**src/rtl/div_unit_pkg.sv**
```systemverilog
// Shared types and helpers for the iterative divider.
//   div_state_t : divider control states
//   DIV_WIDTH   : operand width (32)
//   DIV_STEPS   : restoring steps per division (one per clock)
//   neg32/abs32 : two's-complement helpers used for signed prep and sign fix
package div_unit_pkg;

  localparam int DIV_WIDTH = 32;
  localparam int DIV_STEPS = 32;

  typedef enum logic [1:0] {
    DIV_FREE    = 2'b00,
    DIV_BY_ZERO = 2'b01,
    DIV_ON      = 2'b10,
    DIV_END     = 2'b11
  } div_state_t;

  function automatic logic [31:0] neg32(input logic [31:0] x);
    return (~x) + 32'd1;
  endfunction

  // 0x80000000 maps to itself, which as an unsigned magnitude is exactly 2^31.
  function automatic logic [31:0] abs32(input logic [31:0] x);
    return x[31] ? neg32(x) : x;
  endfunction

endpackage

```
**src/rtl/div_unit_if.sv**
```systemverilog
// Request/response bundle between the EX stage and the divider.
//   signed_div, opdata1, opdata2, start, annul : EX -> divider
//   result {rem, quo}, ready                   : divider -> EX
// master = EX stage side, slave = divider side.
interface div_if;
  logic        signed_div;
  logic [31:0] opdata1;
  logic [31:0] opdata2;
  logic        start;
  logic        annul;
  logic [63:0] result;
  logic        ready;

  modport master (
    output signed_div, opdata1, opdata2, start, annul,
    input  result, ready
  );

  modport slave (
    input  signed_div, opdata1, opdata2, start, annul,
    output result, ready
  );
endinterface

```
**src/rtl/div_unit.sv**
```systemverilog
// Iterative 32-bit MIPS divider for DIV/DIVU, one restoring step per clock.
// Produces {remainder, quotient} for the HI/LO write.
// Ports:
//   clk  : system clock, rising edge
//   rst  : synchronous reset, active-high, overrides everything
//   bus  : div_if.slave (operands, start/annul in; result/ready out)
//
// state       | meaning
// ------------+--------------------------------------------------------
// DIV_FREE    | idle, waiting for start with annul low
// DIV_BY_ZERO | divisor was zero, report result 0 on the next edge
// DIV_ON      | 32 restoring steps in progress
// DIV_END     | result valid, held until EX drops start
module div_unit
  import div_unit_pkg::*;
(
  input  logic clk,
  input  logic rst,
  div_if.slave bus
);

  div_state_t  state;
  logic [4:0]  cnt;
  logic        neg_q;
  logic        neg_r;
  logic [31:0] dvd;
  logic [31:0] dvsr;
  logic [31:0] rem;
  logic [63:0] result_q;
  logic        ready_q;

  logic [32:0] shifted;
  logic [32:0] diff;
  logic        ge;
  logic [31:0] rem_nxt;
  logic [31:0] quo_nxt;

  // The dividend register doubles as the quotient: its top bit feeds the
  // partial remainder while the new quotient bit enters at the bottom.
  always_comb begin
    shifted = {rem, dvd[31]};
    diff    = shifted - {1'b0, dvsr};
    ge      = (shifted >= {1'b0, dvsr});
    rem_nxt = ge ? diff[31:0] : shifted[31:0];
    quo_nxt = {dvd[30:0], ge};
  end

  always_ff @(posedge clk) begin
    if (rst) begin
      state    <= DIV_FREE;
      cnt      <= 5'd0;
      neg_q    <= 1'b0;
      neg_r    <= 1'b0;
      dvd      <= 32'd0;
      dvsr     <= 32'd0;
      rem      <= 32'd0;
      result_q <= 64'd0;
      ready_q  <= 1'b0;
    end else begin
      case (state)
        DIV_FREE: begin
          ready_q  <= 1'b0;
          result_q <= 64'd0;
          if (bus.start && !bus.annul) begin
            neg_q <= bus.signed_div & (bus.opdata1[31] ^ bus.opdata2[31]);
            neg_r <= bus.signed_div & bus.opdata1[31];
            dvd   <= bus.signed_div ? abs32(bus.opdata1) : bus.opdata1;
            dvsr  <= bus.signed_div ? abs32(bus.opdata2) : bus.opdata2;
            rem   <= 32'd0;
            cnt   <= 5'd0;
            state <= (bus.opdata2 == 32'd0) ? DIV_BY_ZERO : DIV_ON;
          end
        end

        DIV_BY_ZERO: begin
          result_q <= 64'd0;
          if (bus.annul) begin
            ready_q <= 1'b0;
            state   <= DIV_FREE;
          end else begin
            ready_q <= 1'b1;
            state   <= DIV_END;
          end
        end

        DIV_ON: begin
          if (bus.annul) begin
            ready_q  <= 1'b0;
            result_q <= 64'd0;
            state    <= DIV_FREE;
          end else begin
            rem <= rem_nxt;
            dvd <= quo_nxt;
            cnt <= cnt + 5'd1;
            if (cnt == 5'(DIV_STEPS - 1)) begin
              result_q <= {neg_r ? neg32(rem_nxt) : rem_nxt,
                           neg_q ? neg32(quo_nxt) : quo_nxt};
              ready_q  <= 1'b1;
              state    <= DIV_END;
            end
          end
        end

        DIV_END: begin
          if (!bus.start) begin
            ready_q  <= 1'b0;
            result_q <= 64'd0;
            state    <= DIV_FREE;
          end
        end

        default: begin
          ready_q  <= 1'b0;
          result_q <= 64'd0;
          state    <= DIV_FREE;
        end
      endcase
    end
  end

  assign bus.result = result_q;
  assign bus.ready  = ready_q;

endmodule
```
**src/flat_wrapper.sv**
```systemverilog
// flat-port wrapper written by rule: the top's interface ports become plain ports
module div_unit_flat import div_unit_pkg::*;
  (clk, rst, bus_signed_div, bus_opdata1, bus_opdata2, bus_start, bus_annul, bus_result, bus_ready);
  div_if bus_i ();
  input  logic clk;
  input  logic rst;
  input wire logic [$bits(bus_i.signed_div)-1:0] bus_signed_div;
  input wire logic [$bits(bus_i.opdata1)-1:0] bus_opdata1;
  input wire logic [$bits(bus_i.opdata2)-1:0] bus_opdata2;
  input wire logic [$bits(bus_i.start)-1:0] bus_start;
  input wire logic [$bits(bus_i.annul)-1:0] bus_annul;
  output wire logic [$bits(bus_i.result)-1:0] bus_result;
  output wire logic [$bits(bus_i.ready)-1:0] bus_ready;
  assign bus_i.signed_div = bus_signed_div;
  assign bus_i.opdata1 = bus_opdata1;
  assign bus_i.opdata2 = bus_opdata2;
  assign bus_i.start = bus_start;
  assign bus_i.annul = bus_annul;
  assign bus_result = bus_i.result;
  assign bus_ready = bus_i.ready;
  div_unit u_core (.clk(clk), .rst(rst), .bus(bus_i));
endmodule
```
**config.mk**
```make
export PLATFORM = asap7
export DESIGN_NAME = div_unit_flat
export DESIGN_NICKNAME = d
export VERILOG_FILES = /design/src/rtl/div_unit_pkg.sv /design/src/rtl/div_unit_if.sv /design/src/rtl/div_unit.sv /design/src/flat_wrapper.sv
export SDC_FILE = /design/constraint.sdc
export NUM_CORES = 1
export LEC_CHECK = 0
export BUFFER_PORTS_ARGS = -buffer_cell BUFx2_ASAP7_75t_R
export CAP_MARGIN = 20
export CORE_ASPECT_RATIO = 1.2
export CORE_UTILIZATION = 30
export CORNER = TC
export DETAILED_ROUTE_END_ITERATION = 10
export HOLD_SLACK_MARGIN = 2.0
export MAX_ROUTING_LAYER = M5
export PLACE_DENSITY = 0.47
export REMOVE_ABC_BUFFERS = 1
export SETUP_SLACK_MARGIN = 40.0
export SYNTH_ARGS = -nofsm -noshare
export SYNTH_HDL_FRONTEND = slang
export SYNTH_SLANG_ARGS = --single-unit
```
**constraint.sdc**
```tcl
# times in ps, capacitances in fF
create_clock -name clk -period 860 [get_ports clk]
set_clock_uncertainty 15 [all_clocks]
set_input_delay 86 -clock clk [delete_from_list [all_inputs] [get_ports clk]]
set_output_delay 86 -clock clk [all_outputs]
set_load 1 [all_outputs]
```
==> results.json, run 1 <==
{
  "p_sw_share_pct": 31.7,
  "initial_core_util_pct": 30.4,
  "io-pin-count": 134,
  "synth_fa_ha_area_share_pct": 0.833,
  "design.die.area_um2": 767,
  "final.min_clock_period_ps": 706,
  "path_max_fanout": 19,
  "cpPeakStageDelay_ps": 81,
  "power_density_nw_per_um2": 3750,
  "dp_hpwl_um": 4050,
  "critPathCapture": "u_core.bus.result[63]$_SDFFE_PP0P_",
  "die_w_um": 25.4,
  "cp_num_buf_inv": 0,
  "tritoncts": "done",
  "power_leakage_uw": 0.209,
  "whs_ps": 18.3,
  "required_ps": 917,
  "synth_compound_area_share_pct": 28.8,
  "worst-path-stages": 13,
  "criticalPathCategory": "reg -> reg",
  "arrival_ps": 762,
  "cp_slowest_cell": "AND4x1",
  "cp_common_cell": "AND2x2",
  "wirelength_um": 5530,
  "synth_comb_area_leader": "compound AO/OA/AOI/OAI gates",
  "synth_xor_xnor_area_share_pct": 13.9,
  "status": "complete, no violations",
  "remaining_drc_errors": 0,
  "wire_per_inst_um": 2.94,
  "slew_violations": 0,
  "postCtsSetupBuffers": 0,
  "core_um2": 650,
  "setup_viol": 0,
  "fill_cells": 3092,
  "cts.sinks": 170,
  "first_iter_violations": 331,
  "cp-start-kind": "flip-flop",
  "num_rows": 103,
  "relSlewSlack_pct": 5.97,
  "gp_congestion": 0.669,
  "setup.worst_path.start": "u_core.rem[11]$_SDFFE_PP0P_",
  "grt_pass1_vias": 13505,
  "final_layout_size_suffix_gt1_share_pct": 43.4,
  "hold_buffers": 0,
  "ctsResizeCount": 0,
  "max_cap_violations": 0,
  "reg2reg_from": "u_core.rem[11]$_SDFFE_PP0P_",
  "synth.distinct_cells": 38,
  "vias_per_cell": 8.01,
  "synth_cells": 1603,
  "grt_pass1_wl_um": 8060,
  "cp_top_family": "simple AND/OR/NAND/NOR gates",
  "cts.clk_slew.worst_paths_ps": 14,
  "finalCritPeriodShare_pct": 82.0,
  "clkPwrFrac_pct": 36.0,
  "rsz0062_at_grt": "no",
  "fin_nets": 1736,
  "diodes": 0,
  "combPwrFrac_pct": 31.2,
  "async_flop_share_pct": 0,
  "seq_power_share_pct": 32.8,
  "ys_ff_latch": 170,
  "yosys-top-cells-area": "DFFHQNx1 25%, XNOR2x2 9.6%, AND2x2 6.4%, OA211x2 5.7%, XOR2x2 4.3%",
  "tightest_slew_ps": 301,
  "avgSynthCellArea_um2": 0.123,
  "grt_overflow": 0,
  "h-tree-depth": 4,
  "dominantRegCellSynth": "DFFHQNx1",
  "vias": 15091,
  "synth_area_um2": 198,
  "ir_drop_mv": 2.14,
  "rr_endpoint": "u_core.bus.result[63]$_SDFFE_PP0P_",
  "rr_worst_depth": 13,
  "track_usage_pct": 11.2,
  "io_buffers": 133,
  "numCtsBuffers": 17,
  "ys_seq_area_share_pct": 25.0,
  "ant_nets": 0,
  "r2r_slack_ps": 154,
  "min_path_type": "in -> reg",
  "clockBufferDepth": 2,
  "synth_top_area_share_pct": 25.0,
  "synth_top_area_cell": "DFFHQNx1",
  "p_sw_uw": 256,
  "internal-power_uw": 550,
  "clkLatencyLatePin_ps": 89,
  "synth-simple-area-share_pct": 24.4,
  "critPathCaptureType": "flip-flop",
  "areaGrowthSynthToFinish_pct": 8.75,
  "yosysWarnings": 1,
  "setup_tns_ps": 0,
  "finalHoldViolCount": 0,
  "clockRootBuffer": "BUFx8",
  "firstDrtPassIters": 4,
  "fp.dieH_um": 30.1,
  "crit_chain": "XNOR2x2, AND2x2, AO32x1, AO22x1, AOI21x1, AO211x2, AND2x2, AO21x1, AND5x1, AND4x1, AND2x2, AND5x1, OA31x2",
  "timing.fmax_ghz": 1.42,
  "grt_max_degree": 85
}
==> routing by layer <==
layer | vias to the layer above | global-route usage (%) | routed length (um)
M5 | 0 | 2.17 | 156
M7 | - | - | 0
M1 | 5797 | - | -
M2 | 8592 | 18.6 | 2180
M4 | 87 | 2.35 | 356
M3 | 615 | 18.5 | 2840
M6 | 0 | - | 0
==> metrics by stage <==
stage	setup WS [ps]	cells	cell area (um2)	util, %	power (uW)
global placement	142	1853	207	31.9	523
CTS	161	1885	215	33.1	812
global route	137	1885	215	33.1	830
finish	154	1885	215	33.1	807
detailed placement	142	1853	207	31.9	523
floorplan	126	1501	190	-	476
==> state kept, by name, indices dropped and copies added (netlist names) <==
signal,cells
u_core.bus.ready,1
u_core.bus.result,64
u_core.cnt,5
u_core.dvd,32
u_core.dvsr,32
u_core.neg_q,1
u_core.neg_r,1
u_core.rem,32
u_core.state,2
==> layout by cell type (no fill, tap or decap), drive strengths merged, types with 18 or more instances in the layout <==
| cell type | instances |
|---|---|
| AOI21 | 32 |
| NOR2 | 56 |
| OR2 | 28 |
| AO32 | 49 |
| DFFHQN | 170 |
| AND2 | 145 |
| NAND2 | 94 |
| XOR2 | 53 |
| AND3 | 63 |
| OR3 | 78 |
| AND4 | 25 |
| OA211 | 97 |
| XNOR2 | 119 |
| INV | 149 |
| AO21 | 81 |
| AOI211 | 18 |
| BUF | 170 |
| OA21 | 73 |
| AO22 | 33 |
| OAI22 | 26 |
| OAI21 | 24 |
==> kinds of logic after synthesis <==
logic type / count (synthesis)
xor gates and xnor gates: 172
AOI/OAI and AO/OA: 476
DFF: 170
and+or+nand+nor: 530
adders and majority gates: 12
buffers and inverters: 243
==> synth_stat cells, types with 25 or more instances <==
master    number
AND2x2       145
AND3x1        63
AND4x1        25
AO21x1        81
AO22x1        33
AO32x1        49
AOI21x1       32
BUFx2         98
DFFHQNx1     170
INVx1        141
NAND2x1       94
NOR2x1        56
OA211x2       97
OA21x2        73
OAI22x1       26
OR2x2         28
OR3x1         78
XNOR2x2      119
XOR2x2        53
==> power groups by stage <==
| stage | Combinational [uW] | Clock, uW | Sequential (uW) |
|---|---|---|---|
| after floorplan | 205 | 0 | 270 |
| after CTS | 252 | 295 | 265 |
| after global placement | 251 | 0 | 272 |
| final | 251 | 291 | 265 |
| after detailed placement | 251 | 0 | 272 |
| after global routing | 262 | 303 | 265 |
==> worst min path at each step <==
stage,from,endpoint,slack [ps],depth (start not counted)
3_3_place_gp,u_core.bus.result[51]$_SDFFE_PP0P_,u_core.bus.result[51]$_SDFFE_PP0P_,39,1
4_1_cts,bus_opdata2[27],u_core.dvsr[27]$_SDFFE_PP0P_,13,3
3_5_place_dp,u_core.bus.result[51]$_SDFFE_PP0P_,u_core.bus.result[51]$_SDFFE_PP0P_,39,1
5_1_grt,bus_opdata2[29],u_core.dvsr[29]$_SDFFE_PP0P_,14,3
6_report,bus_opdata2[29],u_core.dvsr[29]$_SDFFE_PP0P_,18,3
2_1_floorplan,u_core.bus.result[45]$_SDFFE_PP0P_,u_core.bus.result[45]$_SDFFE_PP0P_,35,1
==> worst reg2reg max path, stage delays in order (launching register included) <==
cell and delay (ps):
DFFHQNx1 72, XNOR2x2 46, AND2x2 28, AO32x1 44
AO22x1 35, AOI21x1 26, AO211x2 64, AND2x2 60
AO21x1 30, AND5x1 70, AND4x1 84, AND2x2 44
AND5x1 44, OA31x2 30
==> final cells by class <==
cell class,instances,area (um2),area share [%]
Multi-Input combinational cell,1190,135,62.6
Inverter,141,6.20,2.88
Clock inverter,8,0.802,0.373
Tap cell,206,6.01,2.79
Sequential cell,170,49.6,23.0
Clock buffer,24,7.03,3.27
Timing Repair Buffer,146,10.9,5.09
Note: power is estimated with default switching activity, not from simulation.
==> inputs of run 2 (changes only) <==
Settings changed: ABC_AREA from default to 1.
Clock period 860 ps to 650 ps, I/O delays scaled along.
==> results.json, run 2 <==
{
  "rsz0062_at_grt": "yes",
  "cts.sinks": 170,
  "first_iter_violations": 184,
  "firstDrtPassIters": 4,
  "rr_worst_depth": 19,
  "gp_congestion": 0.653,
  "slew_violations": 0,
  "die_w_um": 27.9,
  "rr_endpoint": "u_core.bus.result[59]$_SDFFE_PP0P_",
  "synth_area_um2": 242,
  "finalHoldViolCount": 0,
  "ant_nets": 0,
  "min_from": "bus_start",
  "relSlewSlack_pct": 19.9,
  "reg2reg_from": "u_core.rem[8]$_SDFFE_PP0P_",
  "criticalPathCategory": "reg -> reg",
  "remaining_drc_errors": 0,
  "status": "complete, no violations",
  "synth_fa_ha_area_share_pct": 0.0842,
  "grt_overflow": 0,
  "synth_commonest_cells": "309 x INVx1, 291 x NAND2x1, 218 x NOR2x1, 194 x AOI21x1",
  "io_buffers": 133,
  "final_cell_mix": "304 x INVx1, 286 x NAND2x1, 216 x NOR2x1",
  "core_um2": 805,
  "grt_pass1_vias": 17044,
  "synth_top_area_share_pct": 20.5,
  "areaGrowthSynthToFinish_pct": 11.7,
  "setup_ws_ps": 52.3,
  "synth_compound_area_share_pct": 30.5,
  "clockBufferDepth": 2,
  "grt_max_degree": 81,
  "cp-start-kind": "flip-flop",
  "clkLatencyLatePin_ps": 96,
  "max_cap_violations": 0,
  "async_flop_share_pct": 0,
  "dp_hpwl_um": 5490,
  "ir_drop_mv": 2.17,
  "place_ws_ps": 32.1,
  "yosysWarnings": 1,
  "numCtsBuffers": 17,
  "final_layout_size_suffix_gt1_share_pct": 30.4,
  "diodes": 0,
  "worst_hold_path.endpoint": "u_core.state[1]$_SDFFE_PP0P_",
  "power_density_nw_per_um2": 5550,
  "synth_cells": 2191,
  "timing.fmax_ghz": 1.67,
  "synth_top_area_cell": "DFFHQNx1",
  "hold_path_depth": 4,
  "synth.distinct_cells": 41,
  "wirelength_um": 6990,
  "io-pin-count": 134,
  "postPlaceCellArea_um2": 256,
  "initial_core_util_pct": 30.1,
  "cts.clk_slew.worst_paths_ps": 15,
  "ys_seq_area_share_pct": 20.5,
  "fp.dieH_um": 33.1,
  "yosys-top-cells-area": "DFFHQNx1 20%, NAND2x1 11%, AOI21x1 9.3%, OAI21x1 8.2%, NOR2x1 7.9%",
  "required_ps": 693,
  "power_leakage_uw": 0.258,
  "tightest_slew_ps": 256,
  "final.min_clock_period_ps": 598,
  "fill_cells": 4011,
  "setup_viol": 0,
  "critPathCaptureType": "flip-flop",
  "grt_pass1_wl_um": 10200,
  "synth_comb_area_leader": "simple AND/OR/NAND/NOR gates",
  "path_max_fanout": 26,
  "cp_slowest_cell": "DFFHQNx1",
  "vias": 18352,
  "wire_per_inst_um": 2.65,
  "dominantRegCellSynth": "DFFHQNx1",
  "vias_per_cell": 6.96,
  "crit_chain": "XNOR2x2, NAND2x2, INVx1, NAND2x1, NOR2x1, NAND2x1, OAI21x1, NOR2x2, BUFx10, NAND3x1, NAND2x1, NOR2x1, NAND2x1, NOR2x1, NAND2x2, OAI21x1, XOR2x2, NAND2x1, AOI21x1",
  "track_usage_pct": 11.8,
  "arrival_ps": 641,
  "num_rows": 115,
  "utilization_pct": 33.6,
  "r2r_slack_ps": 52,
  "min_path_type": "in -> reg",
  "final_common_cell": "INVx1",
  "tritoncts": "done",
  "clockRootBuffer": "BUFx8",
  "largest_reg_flops": 64,
  "finalCritPeriodShare_pct": 92.0,
  "fin_nets": 2407,
  "cp_common_cell": "NAND2x1",
  "total_power_uw": 1500,
  "stdcell_area_um2": 271,
  "synth-simple-area-share_pct": 31.5,
  "whs_ps": 5.43,
  "ys_ff_latch": 170,
  "yosysMostFrequentCell": "INVx1",
  "synth_xor_xnor_area_share_pct": 8.42,
  "avgSynthCellArea_um2": 0.111,
  "design.die.area_um2": 926,
  "cpPeakStageDelay_ps": 62,
  "h-tree-depth": 4
}
run 2: worst max path at each step:
stage,start,end,slack (ps),cells after the start
2_1_floorplan,u_core.state[0]$_SDFFE_PP0P_,u_core.dvd[0]$_SDFFE_PP0P_,-127,7
3_3_place_gp,u_core.rem[22]$_SDFFE_PP0P_,u_core.bus.result[50]$_SDFFE_PP0P_,38,21
4_1_cts,u_core.rem[22]$_SDFFE_PP0P_,u_core.bus.result[59]$_SDFFE_PP0P_,40,19
5_1_grt,u_core.rem[8]$_SDFFE_PP0P_,u_core.bus.result[54]$_SDFFE_PP0P_,37,19
3_5_place_dp,u_core.rem[0]$_SDFFE_PP0P_,u_core.bus.result[29]$_SDFFE_PP0P_,32,19
6_report,u_core.rem[8]$_SDFFE_PP0P_,u_core.bus.result[59]$_SDFFE_PP0P_,52,19
run 2: area by class of cell:
| cell class | count | area, um2 | share of cell area, % |
|---|---|---|---|
| sequential | 170 | 49.8 | 18.4 |
| clock inverter | 13 | 2.84 | 1.05 |
| tap | 288 | 8.40 | 3.10 |
| inverter | 316 | 14.0 | 5.18 |
| timing repair buffer | 226 | 18.5 | 6.84 |
| clock buffer | 19 | 5.95 | 2.20 |
| multi-input combinational | 1606 | 171 | 63.2 |
run 2: logic make-up after synthesis:
kind of cell / Yosys count
compound gates: 673
xor+xnor: 127
fa+ha+maj: 1
buf+inv: 415
flops: 170
simple gates: 805
run 2: where the power goes:
| part | switching, uW | total, uW | internal (uW) |
|---|---|---|---|
| Combinational | 472 | 764 | 292 |
| Clock | 167 | 379 | 213 |
| Sequential | 22.8 | 359 | 336 |
run 2: what timing repair did:
item,4_1_cts,5_1_grt
resized for setup,11,18
endpoints found under the setup margin,11,24
pin swaps,1,8
hold buffers,16,10
hold endpoints to repair,16,10
setup buffers,15,14
run 2: critical path, delay by kind of cell (launching register included):
family	cells	cell delay, ps
compound gates	3	53
xor+xnor	2	92
buf+inv	2	53
flops	1	62
simple gates	12	275
run 2: stage by stage:
| stage | instances | TNS (ps) |
|---|---|---|
| after floorplan | 2092 | -6348 |
| after global placement | 2551 | 0 |
| after detailed placement | 2551 | 0 |
| after CTS | 2614 | 0 |
| after global routing | 2638 | 0 |
| final | 2638 | 0 |
run 2: layer usage:
metal  vias to the layer above  GRT usage, %  routed length, um
M1                        7359             -                  -
M3                         734          20.5               3760
M4                         104          1.60                369
M7                           -             -                  0
M5                           0          1.76                140
M2                       10155          19.6               2720
M6                           0             -                  0
==> inputs of run 3 (changes only) <==
Settings changed: BUFFER_PORTS_ARGS -buffer_cell BUFx2_ASAP7_75t_R to -buffer_cell BUFx3_ASAP7_75t_R, CELL_PAD_IN_SITES_DETAIL_PLACEMENT from default to 0, CELL_PAD_IN_SITES_GLOBAL_PLACEMENT from default to 2, PLACE_DENSITY 0.47 to 0.66.
==> results.json, run 3 (synthesis gave the netlist of run 2 again) <==
{
  "critPathCaptureType": "flip-flop",
  "multi_input_area_um2": 171,
  "clkLatencyLatePin_ps": 86,
  "clockRootBuffer": "BUFx8",
  "io-pin-count": 134,
  "largest_reg_flops": 64,
  "remaining_drc_errors": 0,
  "vias": 18505,
  "place_ws_ps": 46.4,
  "timing.fmax_ghz": 1.69,
  "power_density_nw_per_um2": 5590,
  "criticalPathCategory": "reg -> reg",
  "tritoncts": "done",
  "numCtsBuffers": 17,
  "dp_hpwl_um": 5570,
  "finalHoldViolCount": 0,
  "fp.dieH_um": 33.1,
  "utilization_pct": 33.9,
  "h-tree-depth": 4,
  "wirelength_um": 7180,
  "clkPwrFrac_pct": 25.3,
  "seq_power_share_pct": 23.5,
  "power_leakage_uw": 0.266,
  "cts.sinks": 170,
  "clockBufferDepth": 2,
  "final_common_cell": "INVx1",
  "io_buffers": 133,
  "areaGrowthSynthToFinish_pct": 12.4,
  "setup_ws_ps": 59.2,
  "whs_ps": 9.66,
  "rsz0062_at_grt": "no",
  "initial_core_util_pct": 30.1,
  "design.die.area_um2": 926,
  "postPlaceCellArea_um2": 258,
  "track_usage_pct": 12.0,
  "regArea_um2": 49.7,
  "grt_max_degree": 69,
  "path_max_fanout": 14,
  "wire_per_inst_um": 2.72,
  "stdcell_area_um2": 273,
  "num_rows": 115,
  "arrival_ps": 639,
  "slew_violations": 0,
  "vias_per_cell": 7.01,
  "use_m2_pct": 20.1,
  "final_layout_size_suffix_gt1_share_pct": 30.3,
  "tightest_slew_ps": 254,
  "fill_cells": 4053,
  "min_path_type": "in -> reg",
  "setup_viol": 0,
  "combPwrFrac_pct": 51.2,
  "ir_drop_mv": 2.61,
  "first_iter_violations": 218,
  "grtUsagem3_pct": 20.8,
  "p_sw_uw": 657,
  "final.min_clock_period_ps": 591,
  "grt_pass1_wl_um": 10400,
  "final_cell_mix": "300 x INVx1, 285 x NAND2x1, 217 x NOR2x1",
  "total_power_uw": 1520,
  "fin_nets": 2408,
  "grt_overflow": 0,
  "internal-power_uw": 866,
  "cts.clk_slew.worst_paths_ps": 15,
  "cp-start-kind": "flip-flop",
  "diodes": 0,
  "p_sw_share_pct": 43.1,
  "gp_congestion": 0.643,
  "core_um2": 805,
  "status": "complete, no violations",
  "grt_pass1_vias": 17053,
  "firstDrtPassIters": 3,
  "ant_nets": 0,
  "required_ps": 698,
  "die_w_um": 27.9,
  "max_cap_violations": 0,
  "relSlewSlack_pct": 20.6,
  "top_usage_layer": "M3",
  "finalCritPeriodShare_pct": 90.9,
  "grt_use_m4_pct": 1.68
}
==> run 3: critical path, cell delays in order (launching register included) <==
cell and delay, ps:
DFFHQNx1 78, XOR2x2 41, NOR2x1 26, NAND2x1 21, OAI21x1 29, AOI21x1 26
NOR2x2 23, NOR2x2 25, BUFx6f 30, NAND2x1 25, NAND2x1 23, NAND2x2 22
NOR2x2 21, NAND2x2 30, NOR2x2 26, INVx1 17, OAI21x1 17, AOI21x1 21
OAI21x1 14, AOI21x1 17
==> run 3: cell type report <==
class	instances	area share, %
Multi-Input combinational cell	1606	62.9
Sequential cell	170	18.2
Timing Repair Buffer	227	7.60
Inverter	316	5.17
Tap cell	288	3.08
Clock buffer	22	2.44
Clock inverter	10	0.615
==> run 3: metrics by stage <==
stage	setup TNS, ps	std cells
after global routing	0	2639
after CTS	0	2603
after detailed placement	0	2546
after global placement	0	2546
final	0	2639
after floorplan	-6348	2092
==> run 3: power by group through the flow <==
| stage | Combinational (uW) | Clock (uW) | Sequential [uW] |
|---|---|---|---|
| 6_report | 781 | 385 | 358 |
| 5_1_grt | 814 | 403 | 359 |
| 4_1_cts | 760 | 392 | 358 |
| 3_5_place_dp | 755 | 0 | 368 |
| 3_3_place_gp | 756 | 0 | 368 |
| 2_1_floorplan | 608 | 0 | 367 |
==> run 3: final timing paths <==
check             cells past startpoint  slack (ps)                                  to                        start
hold / removal                        4          10         u_core.dvd[27]$_SDFFE_PP0P_              bus_opdata1[27]
setup reg to reg                     19          59  u_core.bus.result[58]$_SDFFE_PP0P_  u_core.rem[12]$_SDFFE_PP0P_
setup / recovery                     19          59  u_core.bus.result[58]$_SDFFE_PP0P_  u_core.rem[12]$_SDFFE_PP0P_
hold reg to reg                       1          45          u_core.cnt[1]$_SDFFE_PP0P_   u_core.cnt[1]$_SDFFE_PP0P_
==> run 3: per-layer routing <==
metal	share of wire, %	routed length (um)
M7	0	0
M6	0	0
M5	1.9	137
M4	4.1	294
M3	54	3850
M2	40	2900
==> run 3: repair_timing <==
item,in CTS,in global routing
setup buffers,3,36
hold buffers,22,0
resized for setup,1,27
endpoints found under the hold margin,23,0
setup endpoints to repair,5,31
pin swaps,0,13
